[config.mk]
export PLATFORM = ihp-sg13g2
export DESIGN_NAME = dna_port_emu
export DESIGN_NICKNAME = d
export VERILOG_FILES = /design/src/rtl/dna_port_emu.sv
export SDC_FILE = /design/constraint.sdc
export NUM_CORES = 1
export LEC_CHECK = 0
export BUFFER_PORTS_ARGS = -buffer_cell sg13g2_buf_2
export CAP_MARGIN = 20
export CELL_PAD_IN_SITES_DETAIL_PLACEMENT = 2
export CELL_PAD_IN_SITES_GLOBAL_PLACEMENT = 2
export CORE_MARGIN = 17
export CORE_UTILIZATION = 44
export DETAILED_ROUTE_END_ITERATION = 10
export PLACE_DENSITY = 0.93
export RECOVER_POWER = 25
export SLEW_MARGIN = 20
export SYNTH_ARGS = -nofsm -noshare
export SYNTH_HDL_FRONTEND = slang
export SYNTH_SLANG_ARGS = --single-unit
[constraint.sdc]
create_clock -name clk -period 3.7 [get_ports clk]
set_clock_uncertainty 0.2 [all_clocks]
set_input_delay 1.11 -clock clk [delete_from_list [all_inputs] [get_ports clk]]
set_output_delay 1.11 -clock clk [all_outputs]
set_load 0.01 [all_outputs]
[src/rtl/dna_port_emu.sv]
// -----------------------------------------------------------------------------
// dna_port_emu
//   Behavioural responder for the 7-series DNA_PORT serial interface. A read
//   loads the device ID into a 57-bit shift register. Each shift then presents
//   the ID MSB first on dout while din fills the register from the LSB side.
//
//   Optional feature macro: DNA_EMU_WR_EN
//     When this macro is defined, the ID can be written once, before the first
//     read, through a wr_valid/wr_ready handshake.
//     When it is undefined, the ID is the constant DNA_VALUE.
// -----------------------------------------------------------------------------
module dna_port_emu #(
  parameter int               DNA_W     = 57,
  parameter logic [DNA_W-1:0] DNA_VALUE = 57'h123456789ABCDEF
) (
  input  logic             clk,
  input  logic             rst,
  input  logic             read,
  input  logic             shift,
  input  logic             din,
  output logic             dout,
  output logic [6:0]       shift_cnt,
  output logic             exhausted,
  output logic             loaded
`ifdef DNA_EMU_WR_EN
  ,
  input  logic             wr_valid,
  input  logic [DNA_W-1:0] wr_data,
  output logic             wr_ready
`endif
);

  // The state name mirrors the loaded/shift_cnt encoding. It keeps the
  // transitions readable without adding any decode logic on the outputs.
  typedef enum logic [1:0] {
    IDLE,
    LOADED,
    SHIFTING,
    EXHAUSTED
  } state_t;

  localparam logic [6:0] LAST_CNT = 7'(DNA_W);

  state_t           state;
  logic [DNA_W-1:0] sr;
  logic [DNA_W-1:0] id_reg;

`ifdef DNA_EMU_WR_EN
  // The ID is programmable only until the first read. A read in the same cycle
  // takes priority: it loads the old ID, and the write is not accepted.
  assign wr_ready = !loaded && !read;

  // Capture an accepted write. It takes effect at the next read.
  always_ff @(posedge clk or posedge rst) begin
    if (rst) begin
      id_reg <= DNA_VALUE;
    end else if (wr_valid && wr_ready) begin
      id_reg <= wr_data;
    end
  end
`else
  assign id_reg = DNA_VALUE;
`endif

  // The MSB of the shift register is the serial output at all times.
  assign dout = sr[DNA_W-1];

  // Reader-facing FSM: a read (re)loads the ID, and a shift walks it out.
  always_ff @(posedge clk or posedge rst) begin
    // NOTE: sequential state uses non-blocking assignments only. Every flop
    // then samples pre-edge values, whatever order the statements are in.
    if (rst) begin
      state     <= IDLE;
      sr        <= '0;
      shift_cnt <= '0;
      exhausted <= 1'b0;
      loaded    <= 1'b0;
    end else if (read) begin
      // A read overrides any shift in the same cycle.
      state     <= LOADED;
      sr        <= id_reg;
      shift_cnt <= '0;
      exhausted <= 1'b0;
      loaded    <= 1'b1;
    end else if (shift) begin
      // The register shifts in every state. Only the counter depends on state.
      sr <= {sr[DNA_W-2:0], din};
      unique case (state)
        IDLE: begin
          // Shifts before the first read are not counted.
        end
        LOADED: begin
          state     <= SHIFTING;
          shift_cnt <= 7'd1;
        end
        SHIFTING: begin
          shift_cnt <= shift_cnt + 7'd1;
          if (shift_cnt == LAST_CNT - 7'd1) begin
            state     <= EXHAUSTED;
            exhausted <= 1'b1;
          end
        end
        EXHAUSTED: begin
          // The counter holds at its saturation value.
        end
        default: state <= IDLE;
      endcase
    end
  end

endmodule

==> results by group, run 1 <==
Synth
  • Synth top area share: 60.3%
  • Flops & latches, synth: 68
  • Sequential share of the synthesized area: 60.3%
  • Top post-synthesis cells by count: dfrbpq_1 (68), mux2_1 (35), or2_1 (33), nand2b_1 (32), nand2_1 (30)
  • Most numerous cell in the Yosys netlist: dfrbpq_1
  • Synth area leaders: dfrbpq_1 (60%), mux2_1 (11%), or2_1 (5.4%), nand2b_1 (5.3%), a21oi_1 (4.6%)
  • Largest area contributor in the netlist: dfrbpq_1
  • Syn Inst Count: 276
  • Yosys warning total: 1
  • Count of cell types in the netlist: 24
  • Syn avg cell area: 20.0 sq um
  • Mapped Area: 5520 sq um
  • Top_reg_cell synth: dfrbpq_1
  • Syn nets: 281

Global route
  • Largest net degree at the start of global routing: 17
  • Grt ovf: 0
  • Total track usage: 7.46%
  • Initial antenna violation count: 0
  • Vias in the first global route: 2423
  • Global-route wire length before repair: 17500 um

Finish
  • Fillers: 738
  • Register area: 3330 sq um
  • Layout cell share with drive strength beyond 1: 9.82%
  • Diodes inserted: 0
  • Fin area: 6200 sq um
  • Nets: 331
  • Multi-input gate area: 2020 sq um
  • Area Overhead vs Synth: 12.2%

Worst setup path
  • Worst R2R Start: shift_cnt[0]$_DFFE_PP0P_
  • Critical path peak fanout: 8
  • Setup crit end kind: flop
  • Crit-path cells: buf_1 > buf_1 > buf_1 > buf_1 > mux2_1 > or2_1
  • Worst path depth: 6
  • CP Data Required Time: 3.72 ns
  • CP Data Arrival Time: 2.17 ns
  • CP peak stage delay: 0.22 ns
  • Crit path launch: shift
  • R2R Setup Slk: 2.46 ns
  • Slowest stage cell, crit path: buf_1
  • R2r endpoint: shift_cnt[6]$_DFFE_PP0P_
  • CP top delay family: buffers and inverters
  • CP most frequent cell: buf_1
  • Buffers & Inverters on Critical Path: 4
  • Startpoint Class: primary input
  • R2r worst-path depth: 4
  • Setup CP Type: in -> reg
  • Crit path to: sr[32]$_DFFE_PP0P_

STA
  • Final Hold Viols: 0
  • Setup violators final: 0
  • Slew Viols, Final: 0
  • Max-fanout violation count: 1
  • Peak Freq: 463 MHz
  • Worst-margin pin slew: 0.250 ns
  • RSZ-0062 raised after global routing: no
  • Tcrit/Tclk final: 58.3%
  • Final setup margin: 1.54 ns
  • Final min period: 2.16 ns
  • Relative slew slack: 90.0%
  • Setup TNS: 0 ns

Routing
  • DR WL Metal4: 116 um
  • Wire length on Metal2: 6670 um
  • Drt via density: 6.45
  • Final ANT Viol Nets: 0
  • Routed wire length: 10600 um
  • DR vias: 2167
  • DR WL/cell: 31.4 um
  • Routed wl Metal3: 3770 um
  • # DRC: 0
  • Initial drt markers: 130
  • Uppermost layer routed: Metal4
  • Pre-antenna DRT Iters: 4

Clocking
  • Number of setup buffers added after CTS: 0
  • Clock latency on the worst-skew pair: 0.34 ns
  • Root Driver: buf_4
  • Clk buf depth: 2
  • Hold_buf cts: 0
  • CTS tree: built
  • CTS resizes: 0
  • CTS Buf Count: 17
  • Clock slew at reported path FFs: 0.03 ns
  • Clock sink total: 68
  • CTS H-Tree Depth: 4

Power and ir drop
  • Sequential Power Share: 60.9%
  • P_leak: 0.405 uW
  • Sw frac: 17.3%
  • NetSw: 288 uW
  • Internal: 1380 uW
  • VDD IR max: 2.84 mV
  • Comb power frac: 5.6%
  • Clk pwr share: 33.5%
  • PD cells: 269 nW/um^2

Die
  • Chip width: 146 um
  • FP Rows: 29
  • I/O pins: 15
  • Initial Util: 45.3%
  • Die Area: 21300 sq um
  • Core Region: 12200 sq um
  • Die Y: 146 um
  • Tapcells: 0

Placement
  • Placed Instance Area: 5740 sq um
  • Setup WS pre-CTS: 1.30 ns
  • DPL Wire Length: 6490 um
  • Placer Congestion: 0.468
  • Port buffer count: 14

Job
  • Max_cap viols: 0

Hold path
  • HP Class: reg -> reg

Status
  • Violated checks: fanout limit
  • Status: finished with violations
==> metrics by stage <==
stage / power (uW) / utilization, % / cells / hold slack [ns]
4_1_cts: 1680 / 50.8 / 336 / 0.0938
6_report: 1670 / 50.8 / 336 / 0.0936
3_3_place_gp: 1110 / 47.0 / 307 / 0.0757
5_1_grt: 1720 / 50.8 / 336 / 0.119
3_5_place_dp: 1110 / 47.0 / 307 / 0.0827
2_1_floorplan: 1090 / - / 276 / 0.0729
==> routing by layer <==
metal / vias up / global-route usage [%]
Metal1: 1089 / -
Metal3: 20 / 9.70
Metal2: 1058 / 21.6
Metal5: - / 0
Metal4: 0 / 0.108
==> tightest hold or removal path: stages, from the launching register on <==
cell,delay (ns)
dfrbpq_1,0.18
a21oi_1,0.05
nor2_1,0.03
==> state kept, by name, summed over array words and instances, names as in the netlist <==
signal / cells
shift_cnt: 7
sr: 57
loaded: 1
state: 2
exhausted: 1
==> worst min-delay path by stage <==
stage | start | endpoint | slack [ns] | cells past startpoint
after floorplan | sr[19]$_DFFE_PP0P_ | sr[20]$_DFFE_PP0P_ | 0.07 | 2
after global placement | exhausted$_DFFE_PP0P_ | exhausted$_DFFE_PP0P_ | 0.08 | 2
after detailed placement | exhausted$_DFFE_PP0P_ | exhausted$_DFFE_PP0P_ | 0.08 | 2
after CTS | exhausted$_DFFE_PP0P_ | exhausted$_DFFE_PP0P_ | 0.09 | 2
after global routing | exhausted$_DFFE_PP0P_ | exhausted$_DFFE_PP0P_ | 0.12 | 2
final | exhausted$_DFFE_PP0P_ | exhausted$_DFFE_PP0P_ | 0.09 | 2
==> power by group through the flow <==
| stage | clock, uW | sequential, uW | combinational [uW] |
|---|---|---|---|
| final | 558 | 1020 | 94.1 |
| after global routing | 603 | 1020 | 104 |
| after CTS | 568 | 1020 | 95.3 |
| after detailed placement | 0 | 1020 | 90.2 |
| after global placement | 0 | 1020 | 85.2 |
| after floorplan | 0 | 1020 | 69.7 |
==> logic make-up (layout without fill, tap and decap cells) <==
family,count (synthesis),after routing,synth area share [%]
buffers and inverters,20,80,3.12
and+or+nand+nor,111,111,17.5
xor gates and xnor gates,1,1,0.263
muxes,35,35,11.5
AOI/OAI and AO/OA,41,41,7.36
DFF,68,68,60.3
==> final cells by class <==
class | instances | area share, %
flip-flops and latches | 68 | 53.8
inverters | 3 | 0.264
repair buffers | 48 | 5.97
multi-input cells | 188 | 32.6
clock inverters | 12 | 1.05
clock buffers | 17 | 6.33
==> cell usage in the layout (no fill, tap or decap), types with 4 or more instances in the layout <==
cell      synthesis  routed
a21o_1            6       6
nor2b_1           4       4
buf_1             7      36
dfrbpq_1         68      68
nand2b_1         32      32
or2_1            33      33
buf_2             9      12
inv_1             3      15
buf_8             1      16
nor2_1            4       4
a21oi_1          28      28
o21ai_1           4       4
nand2_1          30      30
mux2_1           35      35
(Power assumes the default switching activity.)
==> run 2: changes to the inputs <==
--- a/config.mk
+++ b/config.mk
@@ -10,9 +10,9 @@
 export CELL_PAD_IN_SITES_DETAIL_PLACEMENT = 2
 export CELL_PAD_IN_SITES_GLOBAL_PLACEMENT = 2
 export CORE_MARGIN = 17
-export CORE_UTILIZATION = 44
+export CORE_UTILIZATION = 43
 export DETAILED_ROUTE_END_ITERATION = 10
-export PLACE_DENSITY = 0.93
+export PLACE_DENSITY = 0.91
 export RECOVER_POWER = 25
 export SLEW_MARGIN = 20
 export SYNTH_ARGS = -nofsm -noshare
==> constraint.sdc (replaced) <==
create_clock -name clk -period 2.1 [get_ports clk]
set_clock_uncertainty 0.2 [all_clocks]
set_input_delay 0.63 -clock clk [delete_from_list [all_inputs] [get_ports clk]]
set_output_delay 0.63 -clock clk [all_outputs]
set_load 0.01 [all_outputs]
==> run 2 against run 1 <==
  * The run still ends with fanout limit unresolved
  * Worst hold slack improved by 0.0020 ns
  * Register-to-register slack worse by 1.5 ns
  * Sequential power rose by 75%
  * Largest cell class unchanged
==> results by group, run 2 (synthesized netlist as in run 1, its figures left out) <==
Global route
  • Global-route wire length before repair: 15400 um (-12%)
  • Largest net degree at the start of global routing: 17 (unchanged)
  • Total track usage: 6.38% (-1.1 points)
  • Grt ovf: 0 (unchanged)
  • Initial antenna violation count: 0 (unchanged)
  • Vias in the first global route: 2375 (-2.0%)

Worst setup path
  • Slowest stage cell, crit path: dfrbpq_1
  • Crit-path cells: buf_2
  • Critical path peak fanout: 7 (-1)
  • Setup CP Type: reg -> out
  • CP Data Required Time: 1.27 ns (-2.45 ns)
  • CP peak stage delay: 0.24 ns (+0.02 ns)
  • Setup crit end kind: output pin
  • CP top delay family: flip-flops
  • Buffers & Inverters on Critical Path: 1 (-3)
  • CP Data Arrival Time: 0.70 ns (-1.47 ns)
  • Startpoint Class: flop

Job
  • Max_cap viols: 0 (unchanged)

Routing
  • DR WL/cell: 26.8 um (-15%)
  • Drt via density: 6.05 (-6.2%)
  • DR vias: 2068 (-4.6%)
  • Routed wire length: 9160 um (-13%)
  • # DRC: 0 (unchanged)
  • Final ANT Viol Nets: 0 (unchanged)
  • Pre-antenna DRT Iters: 4 (unchanged)
  • Initial drt markers: 88 (-32%)

Power and ir drop
  • Power Total: 2920 uW (+75%)
  • PD cells: 468 nW/um^2 (+74%)
  • P_leak: 0.415 uW (+2.2%)
  • VDD IR max: 3.25 mV (+14%)

Placement
  • DPL Wire Length: 6340 um (-2.2%)
  • Placer Congestion: 0.462 (-1.4%)
  • Port buffer count: 14 (unchanged)

Clocking
  • CTS tree: built
  • Clock latency on the worst-skew pair: 0.34 ns (about the same)
  • Clk buf depth: 2 (unchanged)
  • Hold_buf cts: 0 (unchanged)
  • Root Driver: buf_4
  • CTS Buf Count: 17 (unchanged)
  • Clock slew at reported path FFs: 0.03 ns (about the same)
  • CTS resizes: 0 (unchanged)
  • Number of setup buffers added after CTS: 0 (unchanged)
  • Clock sink total: 68 (unchanged)
  • CTS H-Tree Depth: 4 (unchanged)

Status
  • Status: finished with violations
  • Violated checks: fanout limit

STA
  • Worst-margin pin slew: 0.252 ns (+0.00205 ns)
  • Peak Freq: 655 MHz
  • Setup TNS: 0 ns (unchanged)
  • Final Hold Viols: 0 (unchanged)
  • RSZ-0062 raised after global routing: no
  • Max-fanout violation count: 1 (unchanged)
  • Setup violators final: 0 (unchanged)
  • Final min period: 1.53 ns
  • Slew Viols, Final: 0 (unchanged)
  • Relative slew slack: 90.0% (about the same)
  • Tcrit/Tclk final: 72.7%

Finish
  • Biggest regs: sr x57, shift_cnt x7, state x2
  • Register area: 3330 sq um (unchanged)
  • Commonest non-fill, non-tap cells in the layout: dfrbpq_1 (68), buf_1 (40), mux2_1 (35)
  • Layout cell share with drive strength beyond 1: 10.2% (+0.41 points)
  • Most common cell after layout, fill and taps aside: dfrbpq_1
  • Max reg flops: 57 (unchanged)
  • Fillers: 741 (+0.41%)
  • Nets: 337 (+1.8%)
  • Area Overhead vs Synth: 13.0%
  • Largest Register: sr
  • Multi-input gate area: 2020 sq um (unchanged)
  • Diodes inserted: 0 (unchanged)

Die
  • Die Y: 147 um (+0.89%)
  • I/O pins: 15 (unchanged)
  • Chip width: 147 um (+0.89%)
  • Die Area: 21700 sq um (+1.8%)
  • FP Rows: 29 (unchanged)
  • Core Region: 12400 sq um (+1.3%)
  • Initial Util: 44.7% (-0.58 points)
  • Tapcells: 0 (unchanged)

Hold path
  • HP Class: reg -> reg
## run 2: path summary, 6_finish.rpt
kind / from / endpoint / slack [ns] / depth (start not counted)
setup / recovery: shift_cnt[0]$_DFFE_PP0P_ / shift_cnt[0] / 0.57 / 1
hold reg to reg: sr[21]$_DFFE_PP0P_ / sr[22]$_DFFE_PP0P_ / 0.1 / 2
setup reg to reg: shift_cnt[0]$_DFFE_PP0P_ / shift_cnt[6]$_DFFE_PP0P_ / 0.94 / 4
max in group asynchronous: rst / sr[43]$_DFFE_PP0P_ / 0.76 / 4
hold / removal: sr[21]$_DFFE_PP0P_ / sr[22]$_DFFE_PP0P_ / 0.1 / 2
min in group asynchronous: rst / sr[51]$_DFFE_PP0P_ / 0.38 / 2
## run 2: metal layers
metal | wire length, um | up-vias | global-route usage [%]
Metal3 | 3530 | 12 | 9.11
Metal2 | 5570 | 959 | 17.4
Metal4 | 60 | 0 | 0
Metal5 | 0 | - | 0
Metal1 | - | 1097 | -
## run 2: area by class of cell
class                   instances  share of cell area [%]
flip-flops and latches         68                    53.4
multi-input cells             188                    32.4
repair buffers                 54                    6.68
clock buffers                  17                    6.28
clock inverters                12                    1.05
inverters                       3                   0.262
## run 2: report_power, final
group	switching (uW)	internal [uW]
combinational	80.4	81.4
sequential	25.5	1760
clock	382	591
## run 2: through the flow
step	hold slack [ns]	instances	setup slack [ns]	cell area, sq um	util (%)
2_1_floorplan	0.0729	276	0.473	5530	-
3_3_place_gp	0.0764	313	0.402	5800	46.9
3_5_place_dp	0.0856	313	0.375	5800	46.9
4_1_cts	0.0955	342	0.552	6250	50.6
5_1_grt	0.118	342	0.493	6240	50.5
6_report	0.0956	342	0.573	6240	50.5
==> run 3: changes to the inputs <==
--- a/config.mk
+++ b/config.mk
@@ -10,9 +10,9 @@
 export CELL_PAD_IN_SITES_DETAIL_PLACEMENT = 2
 export CELL_PAD_IN_SITES_GLOBAL_PLACEMENT = 2
 export CORE_MARGIN = 17
-export CORE_UTILIZATION = 43
+export CORE_UTILIZATION = 39
 export DETAILED_ROUTE_END_ITERATION = 10
-export PLACE_DENSITY = 0.91
+export PLACE_DENSITY = 0.87
 export RECOVER_POWER = 25
 export SLEW_MARGIN = 20
 export SYNTH_ARGS = -nofsm -noshare
==> constraint.sdc (replaced) <==
create_clock -name clk -period 1.3 [get_ports clk]
set_clock_uncertainty 0.2 [all_clocks]
set_input_delay 0.39 -clock clk [delete_from_list [all_inputs] [get_ports clk]]
set_output_delay 0.39 -clock clk [all_outputs]
set_load 0.01 [all_outputs]
==> run 3 against run 2 <==
  * The flow still finishes with violations (fanout limit)
  * Clock-buffer cell count did not move
  * Critical path depth stayed put
  * Non-clock buffer count grew 15
  * Cell area rose by 4.7%
  * Sequential share of layout area shrank 2.2 points
  * Critical endpoint is now shift_cnt[6]
  * Highest routed layer unchanged
==> results by group, run 3 (synthesized netlist as in run 1, its figures left out) <==
Finish
  • Commonest non-fill, non-tap cells in the layout: dfrbpq_1 (62), mux2_1 (35), buf_1 (35)
  • Largest Register: sr
  • Most common cell after layout, fill and taps aside: dfrbpq_1
  • Diodes inserted: 0 (unchanged)
  • Layout cell share with drive strength beyond 1: 17.1% (+6.9 points)
  • Nets: 352 (+4.5%)
  • Area Overhead vs Synth: 18.3%
  • Biggest regs: sr x57, shift_cnt x7, state x2
  • Max reg flops: 57 (unchanged)

STA
  • Setup violators final: 0 (unchanged)
  • Peak Freq: 809 MHz
  • Final Hold Viols: 0 (unchanged)
  • Tcrit/Tclk final: 95.1%
  • Relative slew slack: 91.1% (+1.1 points)
  • Max-fanout violation count: 1 (unchanged)
  • Hold Slack: 0.0920 ns (-0.00361 ns)
  • Worst-margin pin slew: 0.223 ns (-0.0285 ns)
  • Final min period: 1.24 ns
  • RSZ-0062 raised after global routing: no
  • Slew Viols, Final: 0 (unchanged)

Worst setup path
  • CP peak stage delay: 0.21 ns (-0.03 ns)
  • CP Data Required Time: 0.71 ns (-0.56 ns)
  • Setup CP Type: reg -> out
  • Slowest stage cell, crit path: dfrbpq_1
  • Startpoint Class: flop
  • CP top delay family: flip-flops
  • CP Data Arrival Time: 0.65 ns (-0.05 ns)
  • Crit-path cells: buf_2
  • Buffers & Inverters on Critical Path: 1 (unchanged)
  • Critical path peak fanout: 4 (-3)
  • Setup crit end kind: output pin

Status
  • Status: finished with violations
  • Violated checks: fanout limit

Die
  • Chip width: 153 um (+3.8%)
  • Core Region: 13400 sq um (+8.7%)
  • Initial Util: 41.1% (-3.6 points)
  • FP Rows: 30 (+3.4%)
  • I/O pins: 15 (unchanged)
  • Tapcells: 0 (unchanged)
  • Die Y: 153 um (+3.8%)
  • Die Area: 23400 sq um (+7.8%)

Clocking
  • Clock sink total: 68 (unchanged)
  • Clock latency on the worst-skew pair: 0.34 ns (about the same)
  • Root Driver: buf_4
  • CTS H-Tree Depth: 4 (unchanged)
  • CTS tree: built
  • Clk buf depth: 2 (unchanged)
  • CTS Buf Count: 17 (unchanged)
  • Clock slew at reported path FFs: 0.03 ns (about the same)

Global route
  • Vias in the first global route: 2498 (+5.2%)
  • Grt ovf: 0 (unchanged)
  • Total track usage: 6.46% (+0.077 points)
  • Largest net degree at the start of global routing: 17 (unchanged)
  • Initial antenna violation count: 0 (unchanged)
  • Global-route wire length before repair: 16900 um (+9.8%)

Routing
  • DR WL Metal4: 38 um (-37%)
  • DR WL/cell: 27.8 um (+3.6%)
  • Final ANT Viol Nets: 0 (unchanged)
  • Routed wl Metal3: 3850 um (+9.0%)
  • DR vias: 2111 (+2.1%)
  • Uppermost layer routed: Metal4
  • Wire length on Metal2: 6020 um (+8.1%)
  • Drt via density: 5.91 (-2.2%)
  • # DRC: 0 (unchanged)
  • Initial drt markers: 70 (-20%)
  • Routed wire length: 9910 um (+8.2%)
  • Pre-antenna DRT Iters: 4 (unchanged)

Job
  • Max_cap viols: 0 (unchanged)

Power and ir drop
  • Sw frac: 16.7% (about the same)
  • Sequential Power Share: 60.7% (-0.4 points)
  • Power Total: 4760 uW (+63%)
  • P_leak: 0.467 uW (+13%)
  • PD cells: 728 nW/um^2 (+56%)
  • Comb power frac: 6.4% (+0.9 points)
  • Internal: 3960 uW (+63%)
  • Clk pwr share: 32.9% (-0.4 points)
  • NetSw: 795 uW (+63%)
  • VDD IR max: 5.18 mV (+60%)

Hold path
  • HP Class: reg -> reg

Placement
  • Port buffer count: 14 (unchanged)
  • DPL Wire Length: 6780 um (+6.9%)
  • Placer Congestion: 0.451 (-2.3%)
==> run 3: cell count changes in the layout (fill, tap and decap cells not counted), sizes merged <==
cell,delta
buf,+15
==> run 3: routing by layer <==
layer,vias to the layer above,GRT usage [%]
Metal5,-,0
Metal2,974,18.1
Metal3,10,8.88
Metal4,0,0
Metal1,1127,-
==> run 3: path summary, 6_finish.rpt <==
check | cells past startpoint | slack, ns | end | startpoint
worst max-delay path | 1 | 0.06 | shift_cnt[6] | shift_cnt[6]$_DFFE_PP0P_
min in group asynchronous | 2 | 0.20 | sr[3]$_DFFE_PP0P_ | rst
worst min-delay path | 2 | 0.09 | sr[20]$_DFFE_PP0P_ | sr[19]$_DFFE_PP0P_
worst min register to register | 2 | 0.09 | sr[20]$_DFFE_PP0P_ | sr[19]$_DFFE_PP0P_
max in group asynchronous | 4 | 0.23 | sr[55]$_DFFE_PP0P_ | rst
worst max register to register | 5 | 0.10 | shift_cnt[6]$_DFFE_PP0P_ | shift_cnt[0]$_DFFE_PP0P_
==> run 3: repair_timing <==
action	CTS	global route
resized for setup	4	2
endpoints found under the setup margin	4	6
hold buffers	0	0
setup buffers	0	5
==> run 3: per-stage QoR <==
stage	instances	setup TNS, ns	worst slack (ns)	util [%]	area (sq um)
floorplan	276	0	0.125	-	5530
global placement	324	-0.00589	-0.00455	45.5	6110
detailed placement	324	-0.166	-0.0674	45.5	6110
CTS	352	0	0.0208	48.9	6570
global route	357	0	0.00981	48.6	6540
finish	357	0	0.0635	48.6	6540
==> run 3: power groups by stage <==
| stage | registers (uW) | clock network (uW) | logic, uW |
|---|---|---|---|
| 3_5_place_dp | 2910 | 0 | 316 |
| 4_1_cts | 2890 | 1600 | 319 |
| 3_3_place_gp | 2910 | 0 | 301 |
| 6_report | 2890 | 1570 | 306 |
| 2_1_floorplan | 2890 | 0 | 199 |
| 5_1_grt | 2890 | 1700 | 340 |
==> run 3: area by class of cell <==
type,count,area [sq um]
clock buffer,17,392
inverter,3,16.3
multi-input combinational,188,2020
sequential,68,3340
clock inverter,12,65.3
timing repair buffer,69,699
fill,819,6910
